$ cat config.mk
export PLATFORM = ihp-sg13g2
export DESIGN_NAME = multi_cycle_cu
export DESIGN_NICKNAME = d
export VERILOG_FILES = /design/src/rtl/multi_cycle_cu_pkg.sv /design/src/rtl/multi_cycle_cu_decode.sv /design/src/rtl/multi_cycle_cu.sv
export SDC_FILE = /design/constraint.sdc
export NUM_CORES = 1
export LEC_CHECK = 0
export BUFFER_PORTS_ARGS = -buffer_cell sg13g2_buf_4
export CAP_MARGIN = 0
export CORE_MARGIN = 17
export CORE_UTILIZATION = 30
export DETAILED_ROUTE_END_ITERATION = 7
export PLACE_DENSITY_LB_ADDON = 0.1
export SLEW_MARGIN = 15
export SYNTH_ARGS = -nofsm -noshare
export SYNTH_HDL_FRONTEND = slang
export SYNTH_HIERARCHICAL = 1
export SYNTH_SLANG_ARGS = --single-unit
$ cat constraint.sdc
create_clock -name CLK -period 3.1 [get_ports CLK]
set_input_delay 0.465 -clock CLK [delete_from_list [all_inputs] [get_ports CLK]]
set_output_delay 0.465 -clock CLK [all_outputs]
set_load 0.1 [all_outputs]
$ cat src/rtl/multi_cycle_cu_pkg.sv
// +--------------------------------------------------------------------------+
// | multi_cycle_cu_pkg : opcodes, FSM states, ALU/PC codes, decoded controls |
// | Rev 1.0                                                                  |
// +--------------------------------------------------------------------------+
`default_nettype none

package multi_cycle_cu_pkg;

  // Nine phases do not fit in three bits, so the state register is four wide.
  localparam int STATE_W = 4;

  typedef enum logic [STATE_W-1:0] {
    S_IF     = 4'd0,
    S_ID     = 4'd1,
    S_EXE_AL = 4'd2,
    S_EXE_BR = 4'd3,
    S_EXE_LS = 4'd4,
    S_MEM    = 4'd5,
    S_WB_AL  = 4'd6,
    S_WB_LD  = 4'd7,
    S_HALT   = 4'd8
  } state_e;

  localparam logic [5:0] OP_ADD  = 6'b000000;
  localparam logic [5:0] OP_ADDI = 6'b000001;
  localparam logic [5:0] OP_SUB  = 6'b000010;
  localparam logic [5:0] OP_ORI  = 6'b010000;
  localparam logic [5:0] OP_AND  = 6'b010001;
  localparam logic [5:0] OP_OR   = 6'b010010;
  localparam logic [5:0] OP_SLL  = 6'b011000;
  localparam logic [5:0] OP_SLTI = 6'b011011;
  localparam logic [5:0] OP_SW   = 6'b100110;
  localparam logic [5:0] OP_LW   = 6'b100111;
  localparam logic [5:0] OP_BEQ  = 6'b110000;
  localparam logic [5:0] OP_BNE  = 6'b110001;
  localparam logic [5:0] OP_J    = 6'b111000;
  localparam logic [5:0] OP_HALT = 6'b111111;

  localparam logic [2:0] ALU_ADD = 3'b000;
  localparam logic [2:0] ALU_SUB = 3'b001;
  localparam logic [2:0] ALU_SLL = 3'b010;
  localparam logic [2:0] ALU_OR  = 3'b011;
  localparam logic [2:0] ALU_AND = 3'b100;
  localparam logic [2:0] ALU_SLT = 3'b110;

  localparam logic [1:0] PC_SEQ = 2'b00;
  localparam logic [1:0] PC_BR  = 2'b01;
  localparam logic [1:0] PC_JMP = 2'b10;

  typedef enum logic [2:0] {
    C_NOP  = 3'd0,
    C_ALU  = 3'd1,
    C_BR   = 3'd2,
    C_LW   = 3'd3,
    C_SW   = 3'd4,
    C_J    = 3'd5,
    C_HALT = 3'd6
  } iclass_e;

  typedef struct packed {
    logic [2:0] alu_op;
    logic       alu_src_a;
    logic       alu_src_b;
    logic       ext_sel;
    logic       reg_dst;
    logic       db_data_src;
    logic       is_bne;
  } ctl_t;

endpackage

`default_nettype wire

$ cat src/rtl/multi_cycle_cu_decode.sv
// +--------------------------------------------------------------------------+
// | multi_cycle_cu_decode : opCode -> instruction class and static controls  |
// | Rev 1.0                                                                  |
// +--------------------------------------------------------------------------+
`default_nettype none

module multi_cycle_cu_decode
  import multi_cycle_cu_pkg::*;
(
  input  logic [5:0] opCode_i,
  output iclass_e    cls_o,
  output ctl_t       ctl_o
);

  always_comb begin
    cls_o         = C_NOP;
    ctl_o         = '0;
    ctl_o.ext_sel = 1'b1;
    case (opCode_i)
      OP_ADD: begin
        cls_o         = C_ALU;
        ctl_o.alu_op  = ALU_ADD;
        ctl_o.reg_dst = 1'b1;
      end
      OP_ADDI: begin
        cls_o           = C_ALU;
        ctl_o.alu_op    = ALU_ADD;
        ctl_o.alu_src_b = 1'b1;
      end
      OP_SUB: begin
        cls_o         = C_ALU;
        ctl_o.alu_op  = ALU_SUB;
        ctl_o.reg_dst = 1'b1;
      end
      OP_ORI: begin
        cls_o           = C_ALU;
        ctl_o.alu_op    = ALU_OR;
        ctl_o.alu_src_b = 1'b1;
        ctl_o.ext_sel   = 1'b0;
      end
      OP_AND: begin
        cls_o         = C_ALU;
        ctl_o.alu_op  = ALU_AND;
        ctl_o.reg_dst = 1'b1;
      end
      OP_OR: begin
        cls_o         = C_ALU;
        ctl_o.alu_op  = ALU_OR;
        ctl_o.reg_dst = 1'b1;
      end
      OP_SLL: begin
        cls_o           = C_ALU;
        ctl_o.alu_op    = ALU_SLL;
        ctl_o.alu_src_a = 1'b1;
        ctl_o.reg_dst   = 1'b1;
      end
      OP_SLTI: begin
        cls_o           = C_ALU;
        ctl_o.alu_op    = ALU_SLT;
        ctl_o.alu_src_b = 1'b1;
      end
      OP_SW: begin
        cls_o           = C_SW;
        ctl_o.alu_op    = ALU_ADD;
        ctl_o.alu_src_b = 1'b1;
      end
      OP_LW: begin
        cls_o             = C_LW;
        ctl_o.alu_op      = ALU_ADD;
        ctl_o.alu_src_b   = 1'b1;
        ctl_o.db_data_src = 1'b1;
      end
      OP_BEQ: begin
        cls_o        = C_BR;
        ctl_o.alu_op = ALU_SUB;
      end
      OP_BNE: begin
        cls_o        = C_BR;
        ctl_o.alu_op = ALU_SUB;
        ctl_o.is_bne = 1'b1;
      end
      OP_J:    cls_o = C_J;
      OP_HALT: cls_o = C_HALT;
      default: cls_o = C_NOP;
    endcase
  end

endmodule

`default_nettype wire

$ cat src/rtl/multi_cycle_cu.sv
// +--------------------------------------------------------------------------+
// | multi_cycle_cu : IF/ID/EXE/MEM/WB control FSM with retired-instr counter |
// | Option MEM_WAIT_EN: MEM stalls until memReady.            Rev 1.0        |
// +--------------------------------------------------------------------------+
`default_nettype none

module multi_cycle_cu
  import multi_cycle_cu_pkg::*;
#(
  parameter int CNT_W   = 16,
  parameter int STATE_W = multi_cycle_cu_pkg::STATE_W
) (
  input  logic               CLK,
  input  logic               Reset,
  input  logic [5:0]         opCode,
  input  logic               zero,
  input  logic               memReady,
  output logic               PCWre,
  output logic               IRWre,
  output logic               InsMemRW,
  output logic               ExtSel,
  output logic               RegDst,
  output logic               RegWre,
  output logic [2:0]         ALUOp,
  output logic               ALUSrcA,
  output logic               ALUSrcB,
  output logic [1:0]         PCSrc,
  output logic               mRD,
  output logic               mWR,
  output logic               DBDataSrc,
  output logic [STATE_W-1:0] state,
  output logic [CNT_W-1:0]   instCount
);

  state_e           state_q, state_d;
  iclass_e          id_cls, cls_q;
  ctl_t             id_ctl, ctl_q;
  logic [CNT_W-1:0] cnt_q;
  logic             mem_done;
  logic             br_taken;

  multi_cycle_cu_decode u_decode (
    .opCode_i (opCode),
    .cls_o    (id_cls),
    .ctl_o    (id_ctl)
  );

`ifdef MEM_WAIT_EN
  assign mem_done = memReady;
`else
  logic unused_mem_ready;
  assign unused_mem_ready = memReady;
  assign mem_done         = 1'b1;
`endif

  assign br_taken = ctl_q.is_bne ? ~zero : zero;

  always_comb begin
    state_d = state_q;
    case (state_q)
      S_IF: state_d = S_ID;
      S_ID: begin
        case (id_cls)
          C_ALU:       state_d = S_EXE_AL;
          C_BR:        state_d = S_EXE_BR;
          C_LW, C_SW:  state_d = S_EXE_LS;
          C_HALT:      state_d = S_HALT;
          default:     state_d = S_IF;
        endcase
      end
      S_EXE_AL: state_d = S_WB_AL;
      S_EXE_BR: state_d = S_IF;
      S_EXE_LS: state_d = S_MEM;
      S_MEM: begin
        if (mem_done) state_d = (cls_q == C_LW) ? S_WB_LD : S_IF;
      end
      S_WB_AL, S_WB_LD: state_d = S_IF;
      S_HALT:  state_d = S_HALT;
      default: state_d = S_IF;
    endcase
  end

  // Enables are gated by Reset so they drop the moment reset asserts.
  always_comb begin
    PCWre  = 1'b0;
    IRWre  = 1'b0;
    RegWre = 1'b0;
    mRD    = 1'b0;
    mWR    = 1'b0;
    PCSrc  = PC_SEQ;
    if (Reset) begin
      case (state_q)
        S_IF: IRWre = 1'b1;
        S_ID: begin
          if (id_cls == C_J || id_cls == C_NOP) PCWre = 1'b1;
          if (id_cls == C_J) PCSrc = PC_JMP;
        end
        S_EXE_BR: begin
          PCWre = 1'b1;
          PCSrc = br_taken ? PC_BR : PC_SEQ;
        end
        S_MEM: begin
          mRD   = (cls_q == C_LW);
          mWR   = (cls_q == C_SW);
          PCWre = (cls_q == C_SW) & mem_done;
        end
        S_WB_AL, S_WB_LD: begin
          RegWre = 1'b1;
          PCWre  = 1'b1;
        end
        default: ;
      endcase
    end
  end

  // Static controls are captured at the end of ID and held through WB.
  always_ff @(posedge CLK or negedge Reset) begin
    if (!Reset) begin
      state_q <= S_IF;
      cls_q   <= C_NOP;
      ctl_q   <= '0;
      cnt_q   <= '0;
    end else begin
      state_q <= state_d;
      if (state_q == S_ID) begin
        cls_q <= id_cls;
        ctl_q <= id_ctl;
      end
      if (PCWre) cnt_q <= cnt_q + CNT_W'(1);
    end
  end

  assign InsMemRW  = 1'b0;
  assign ALUOp     = ctl_q.alu_op;
  assign ALUSrcA   = ctl_q.alu_src_a;
  assign ALUSrcB   = ctl_q.alu_src_b;
  assign ExtSel    = ctl_q.ext_sel;
  assign RegDst    = ctl_q.reg_dst;
  assign DBDataSrc = ctl_q.db_data_src;
  assign state     = STATE_W'(state_q);
  assign instCount = cnt_q;

endmodule

`default_nettype wire

* Yosys cells after proc, flatten, opt, wreduce, memory -nomap -nowiden
Cells that the tools add are included.
** Cells by class
- Equal/unequal tests :: 29
- Bitwise operators :: 1
- Reductions and logical operators :: 13
- $add $sub $neg :: 1
- Multiplexer cells :: 27
** Operators with widths (number)
- $eq 6x6->1 const B :: 6
- $eq 6x5->1 const B :: 5
- $pmux 4 s6 :: 1
- $mux 1 :: 18
- $pmux 3 s6 :: 1
- $add 16x1->16 const B :: 1
- $eq 4x3->1 const B :: 4
- $pmux 4 s4 :: 1
- $pmux 3 s5 :: 1
- $eq 3x3->1 const B :: 4
- $reduce_or 5->1 :: 2
- $eq 3x2->1 const B :: 3
- $eq 4x2->1 const B :: 2
- $reduce_or 2->1 :: 4
- $reduce_or 8->1 :: 1
- $eq 6x1->1 const B :: 1
- $eq 6x2->1 const B :: 1
- $logic_not 6->1 :: 1
- $reduce_or 3->1 :: 2
- $eq 4x1->1 const B :: 1
- $eq 4x4->1 const B :: 1
- $logic_not 4->1 :: 1
- $mux 2 :: 2
- $pmux 2 s2 :: 1
- 6 further kinds :: 6
** Word-level totals
- Output and inout port bits :: 36
- Register bits after elaboration :: 32

* Logic depth before layout (Yosys ltp)
Gate-level depths: netlist of run 1.
- Depth after elaboration :: 8
- Gate-level depth with buffers :: 12
- Depth with buffers taken out :: 10

* Cells and area by module
The synthesis of run 1 kept the hierarchy.
** Modules (own cells, without submodules)
- multi_cycle_cu :: cells each 148, times used 1, area each 2901.2 um^2, seq. area each 1567.6 um^2
- multi_cycle_cu_decode :: cells each 55, times used 1, area each 636.7 um^2, seq. area each 0.0 um^2

* Worst setup path after synthesis of run 1
OpenSTA, ideal clock, no wires.
- Path type :: register to output
- Start point :: register state_q[0] (netlist: state[0])
- End point :: output PCSrc[1]
- Required time :: 2.635 ns
- Stages on the path, launching flop included :: 5
- Path slack :: 1.108 ns
- Arrival time :: 1.527 ns
- Path buffers :: 1
- Cells stage by stage :: dfrbpq_1 > nor2b_1 > and2_1 > buf_1 > and4_1
** On the way
- Longest elaborated chain between the ends :: 3
** Ends and longest elaborated chain
- from (decl) :: line multi_cycle_cu.sv:35 : state_e state_q, state_d;
- from (signal assigned) :: line multi_cycle_cu.sv:124 : state_q <= state_d;
- $eq 4x2->1 / $eq 4x1->1 (equally long branches) :: line multi_cycle_cu.sv:92 : case (state_q)
- $pmux 2 s2 (*) :: line multi_cycle_cu.sv:92
- $mux 2 (*) :: line multi_cycle_cu.sv:91 : if (Reset) begin
- to (decl) :: line multi_cycle_cu.sv:27 : output logic [1:0] PCSrc,
Every way passes the cells marked *; elsewhere a longest branch is shown, timed or not.

* Worst setup path in the final report of run 1
- Start point :: input opCode[2]
- End point :: output PCWre
** On the way
- Longest elaborated chain between the ends :: 8
** Ends and longest elaborated chain
- from (decl) :: line multi_cycle_cu.sv:15 : input logic [5:0] opCode,
- $eq 6x2->1, or another cell as far along :: line multi_cycle_cu_decode.sv:19 : case (opCode_i)
- $reduce_or 8->1 (no source line) / $reduce_or 2->1 (equally long branches)
- $pmux 3 s6 (*) :: line multi_cycle_cu_decode.sv:19
- net id_cls[2] :: line multi_cycle_cu.sv:36 : iclass_e id_cls, cls_q;
- $eq 3x3->1 / $logic_not 3->1 (equally long branches) :: line multi_cycle_cu.sv:95 : if (id_cls == C_J || id_cls == C_NOP) PCWre = 1'b1;
- $logic_or 1x1->1 (*) :: line multi_cycle_cu.sv:95
- $mux 1 (*) :: line multi_cycle_cu.sv:95
- $pmux 1 s3 (*) :: line multi_cycle_cu.sv:92
- $mux 1 (*) :: line multi_cycle_cu.sv:91
- to (decl) :: line multi_cycle_cu.sv:18 : output logic PCWre,
Mark *: on every way through the listed nets, which the timed path passes. The rest lies on a longest branch.

==> impl_results.md, run 1 <==
* Status: finished clean
* Largest net degree at the start of global routing at 9
* Total core area at 0.0114 mm2
* Static leakage at 468 nW
* Max-fanout violation count at 0
* Post-CTS setup buffers at 0
* Overflow after GRT at 0
* Post-Place Setup Slack at between 0.6 and 0.7 ns
* CP endpoint kind: output port
* Clock transition time at the flip-flop clock pins of the worst setup and hold paths at 0.04 ns
* Max transition margin at 0.856
* CP startpoint kind: input port
* Worst VDD drop at about 3.2 mV
* Detailed Routing Iterations Pass 1 at 4
* Detailed Route WL at 6.53 mm
* Clk sinks at 32
* Syn_nets at 213
* Slack of the critical path at 0.626 ns
* Starting Density at 0.310
* Syn Inst Count at 203
* IO Pins at 46
* Die X at 143 um
* Num rows at 28
* Root Buffer: buf_4
* CTS Buf Count at 9
* Ys Warns at 4
* Crit share post-route at 0.798
* Final Hold Vio Count at 0
* Synth cell types at 33
* Hold buffers post-CTS at 0
* Max H-tree Level at 3
* Detailed Route Iter0 Violations at 86
* Nets at 270
* Share of cells above drive strength 1 at 0.240
* CTS max path bufs at 2
* Max Slew Vio Count at 0
* Yosys reg bits at 32
* Max Cap Viol at 0
* WL Metal2 at 3.53 mm
* Crit path DAT at 2.01 ns
* # diodes at 0
* CTS tree: done
* Metal4 wire len at ~47 um
* Most common cell after layout, fill and taps aside: buf_4
* Maximum fanout along the worst path at 8
* Worst Path Required at ~2.6 ns
* Die height at approximately 140 um
* Final GP Congestion at 0.485
* Area of the mapped netlist at 0.00354 mm2
* Pwr Density at around 390 mW/mm2
* Worst slew pin tran at between 0.3 and 0.4 ns
* First-pass GRT wire length at 10.6 mm
* Ys flop type: dfrbpq_1
* Fin crit period at 2.47 ns
* FILL cells at 773
* Flop-to-flop setup slack at about 1.6 ns
* Die area at ~0.02 mm2
* Drt wl/cell at 25.3 um
* # Taps at 0
* Final setup vio count at 0
* Number of global-route vias before repair at 1641
* Clk Latency, worst-skew pair at 0.22 ns
* Aggregate global-route resource usage at 0.0474
* Routed vias/inst at 5.76
* Metal3 WL post-DR at between 2 and 3 mm
* Register area share after synthesis at 0.443
* DR DRC count at 0
* Syn avg cell area at 17.4 um2
* Antenna viol nets, final at 0
* Worst clock skew at 0.00306 ns
* Via count at 1487
* Critical path class: in2out
* Max Clock Freq at about 400 MHz
* Setup TNS Final at 0 ns
* Most frequent cells in the layout: 52 x buf_4, 32 x dfrbpq_1, 18 x nor2_1
* Post-CTS sizing at 0
* Area grow syn2layout at 17.6%
* RSZ-0062 raised after global routing: false
* HPWL after detailed placement at between 5 and 6 mm
* I/O Buffers at 43
* Initial antenna violation count at 0
* Worst min-delay path category: reg2reg
## final cells by class
class	count	area [um2]	area share
multi-input cells	148	1650	0.396
flip-flops and latches	32	1570	0.377
repair buffers	59	740	0.178
clock buffers	9	131	0.0314
inverters	9	67.1	0.0161
tie cells	1	7.26	0.00174
## cell usage after synthesis, types with 2 or more instances
cell | n | area, um2
a21oi_1 | 3 | 27.2
a22oi_1 | 5 | 54.2
and2_1 | 2 | 18.1
buf_1 | 5 | 36.3
buf_8 | 7 | 165
dfrbpq_1 | 32 | 1570
inv_1 | 7 | 38.1
mux2_1 | 13 | 236
nand2_1 | 12 | 87.1
nand2_2 | 2 | 21.8
nand2b_1 | 5 | 45.4
nand3_1 | 8 | 72.6
nand4_1 | 11 | 120
nor2_1 | 18 | 131
nor2b_1 | 6 | 54.4
nor3_1 | 11 | 99.8
nor4_1 | 4 | 43.5
nor4_2 | 3 | 65.3
o21ai_1 | 8 | 72.6
or2_1 | 4 | 36.3
or3_1 | 3 | 38.1
or4_1 | 3 | 43.5
xnor2_1 | 15 | 218
xor2_1 | 7 | 102
## worst max-delay path: stages
cell,delay [ns]
buf_4,0.08
buf_1,0.15
nand2_2,0.12
nor3_1,0.15
a22oi_1,0.11
nor2_1,0.26
xnor2_1,0.16
nand4_1,0.15
and3_1,0.18
inv_8,0.03
buf_4,0.16
## worst paths after layout
check,startpoint,endpoint,depth (start not counted)
setup / recovery,opCode[2],PCWre,11
hold / removal,instCount[15],instCount[15],1
setup reg to reg,state[2],instCount[11],6
hold reg to reg,instCount[15],instCount[15],1
max in group asynchronous,Reset,ALUSrcA,3
min in group asynchronous,Reset,instCount[8],1
## sequential cells by signal, indices dropped and copies added, names as in the netlist
signal     cells
ExtSel         1
instCount     16
RegDst         1
ALUSrcB        1
state          4
ALUSrcA        1
DBDataSrc      1
cls_q          3
ctl_q          1
ALUOp          3
## power breakdown
| part | total (mW) | internal [mW] | switching, mW |
|---|---|---|---|
| registers | 0.739 | 0.678 | 0.0613 |
| clock network | 0.200 | 0.106 | 0.0937 |
| logic | 0.696 | 0.229 | 0.467 |
## routing by layer
metal | part of all wire | track usage | vias up
Metal1 | - | - | 836
Metal2 | 0.54 | 0.118 | 643
Metal3 | 0.45 | 0.0762 | 8
Metal4 | 0.0072 | 0 | 0
Metal5 | 0 | 0 | -
## per-stage QoR
stage	util	std cells	instance area, um2	hold WS, ns	power [mW]
6_report	0.364	258	4160	0.279	1.63
3_3_place_gp	0.353	249	4030	0.273	1.45
5_1_grt	0.364	258	4160	0.309	1.72
4_1_cts	0.364	258	4160	0.285	1.66
2_1_floorplan	-	203	3540	0.297	1.31
3_5_place_dp	0.353	249	4030	0.275	1.45
## cell families (layout without fill, tap and decap cells)
| family | after synthesis | after routing | share of synthesized area |
|---|---|---|---|
| compound gates | 16 | 16 | 0.0435 |
| xor+xnor | 22 | 22 | 0.0903 |
| buf+inv | 22 | 77 | 0.0887 |
| flops | 32 | 32 | 0.443 |
| mux | 13 | 13 | 0.0667 |
| other cells | 1 | 1 | 0.00205 |
| simple gates | 97 | 97 | 0.266 |
Power figures use the tool's default switching activity.
==> run 2: changes to the inputs <==
==> constraint.sdc (replaced) <==
create_clock -name CLK -period 2.4 [get_ports CLK]
set_input_delay 0.36 -clock CLK [delete_from_list [all_inputs] [get_ports CLK]]
set_output_delay 0.36 -clock CLK [all_outputs]
set_load 0.1 [all_outputs]
==> impl_results.md, run 2 (synthesis gave the netlist of run 1 again) <==
* Status: finished clean
* Max H-tree Level at 3
* FILL cells at 740
* Die height at 143 um
* Switching power total at 0.803 mW
* Via count at 1530
* Most common cell after layout, fill and taps aside: buf_4
* Detailed Route WL at 6.53 mm
* Metal4 wire len at 12 um
* CTS tree: done
* RSZ-0062 raised after global routing: false
* Clk sinks at 32
* Flop-to-flop setup slack at 0.92 ns
* Worst clock skew at approximately 0.0061 ns
* Final setup vio count at 0
* Final GP Congestion at 0.489
* Max Cap Viol at 0
* Nets at between 200 and 300
* Die X at 143 um
* Detailed Route Iter0 Violations at 52
* Max Slew Vio Count at 0
* Max Clock Freq at between 500 and 600 MHz
* Crit share post-route at 0.801
* Initial antenna violation count at 0
* CP endpoint kind: output port
* Worst VDD drop at 5.58 mV
* Share of cells above drive strength 1 at 0.238
* Detailed Routing Iterations Pass 1 at 4
* First-pass GRT wire length at 10.4 mm
* Post-Place Setup Slack at between 0.3 and 0.4 ns
* CP startpoint kind: input port
* Final Hold Vio Count at 0
* Layout Cells excl Fill at 261
* Post-CTS sizing at 0
* Max transition margin at 0.859
* Final core occ at 0.366
* Total core area at approximately 0.011 mm2
* Post-CTS setup buffers at 0
* IO Pins at 46
* Static leakage at roughly 470 nW
* Number of global-route vias before repair at approximately 1600
* Cell area after placement at 0.00405 mm2
* Starting Density at 0.310
* Hold Crit Start: instCount[15]
* Part of the power in registers at 0.453
* Maximum fanout along the worst path at 6
* Critical path class: in2out
* Drt wl/cell at ~25 um
* Area grow syn2layout at 18.3%
* Clock transition time at the flip-flop clock pins of the worst setup and hold paths at ~0.040 ns
* Worst Path Required at just over 2 ns
* # diodes at 0
* Final instance area at approximately 0.0042 mm2
* Comb pwr share at 0.425
* Hold Path Stages at 1
* Multi-input gate area at about 0.0016 mm2
* Aggregate global-route resource usage at 0.0464
* Min Hold Slack at around 0.28 ns
* Routed vias/inst at around 6
* Power Total at around 2.1 mW
* Reg2reg path depth at 6
* Setup TNS Final at 0 ns
* Num rows at 28
* # Taps at 0
* Clock network power share at 0.122
* Switching fraction of total power at 0.380
* CTS max path bufs at 2
* WL Metal2 at about 3.5 mm
* Internal power at 1.31 mW
* Max incr delay on CP at about 0.19 ns
* Placed cells at 252
* Register area at 0.00157 mm2
* Metal3 WL post-DR at 3.01 mm
* Slack of the critical path at 0.478 ns
* Hold buffers post-CTS at 0
* Largest net degree at the start of global routing at 9
* Worst r2r dst: instCount[7]
* CP most frequent cell: buf_4
* I/O Buffers at between 40 and 50
* Clk Latency, worst-skew pair at 0.22 ns
* Antenna viol nets, final at 0
* WHS Endpoint: instCount[15]
* DR DRC count at 0
* Highest routed layer: Metal4
* Max-fanout violation count at 0
* Overflow after GRT at 0
* CP max-delay cell: and3_1
* Crit path DAT at 1.56 ns
* Pwr Density at 505 mW/mm2
* Root Buffer: buf_4
* Worst slew pin tran at approximately 0.35 ns
* Fin crit period at 1.92 ns
* Critical path, cell by cell: buf_4 -> buf_1 -> or3_1 -> o21ai_1 -> a22oi_1 -> nor2_1 -> xnor2_1 -> nand4_1 -> and3_1 -> inv_8 -> buf_4
* HPWL after detailed placement at about 5.2 mm
* RR Startpoint: state[2]
* CTS Buf Count at 9
* Die area at 0.0203 mm2
* Max FFs per register at 16
* Most frequent cells in the layout: 52 x buf_4, 32 x dfrbpq_1, 19 x buf_1
* Worst min-delay path category: reg2reg
==> run 2: cell count changes in the layout (fill, tap and decap cells not counted), sizes merged <==
cell	previous run	this run
buf	68	71
==> run 2: worst max path at each step <==
stage	start	slack, ns	endpoint	cells after the start
floorplan	state[0]	0.51	PCSrc[1]	4
global placement	opCode[1]	0.39	instCount[5]	12
detailed placement	opCode[1]	0.36	instCount[7]	12
CTS	opCode[1]	0.45	PCWre	11
global route	opCode[1]	0.35	PCWre	10
finish	opCode[1]	0.48	PCWre	11
==> run 2: worst max-delay path, delay by kind of cell <==
kind | cells | cell delay (ns)
compound gates | 2 | 0.11
xor+xnor | 1 | 0.12
buf+inv | 4 | 0.37
simple gates | 4 | 0.59
==> run 2: final cells by class <==
cell class	instances	share of cell area
clock buffers	9	0.0312
inverters	9	0.0160
multi-input cells	148	0.394
flip-flops and latches	32	0.375
tie cells	1	0.00173
repair buffers	62	0.182
==> run 2: metal layers <==
metal | up-vias | track usage
Metal2 | 685 | 0.115
Metal4 | 0 | 0
Metal1 | 840 | -
Metal5 | - | 0
Metal3 | 5 | 0.0750
==> run 2: power by group through the flow <==
stage | registers [mW] | logic, mW | clock network, mW
6_report | 0.956 | 0.898 | 0.259
5_1_grt | 0.974 | 0.954 | 0.294
4_1_cts | 0.959 | 0.909 | 0.268
3_5_place_dp | 0.967 | 0.907 | 0
3_3_place_gp | 0.971 | 0.909 | 0
2_1_floorplan | 1.22 | 0.465 | 0
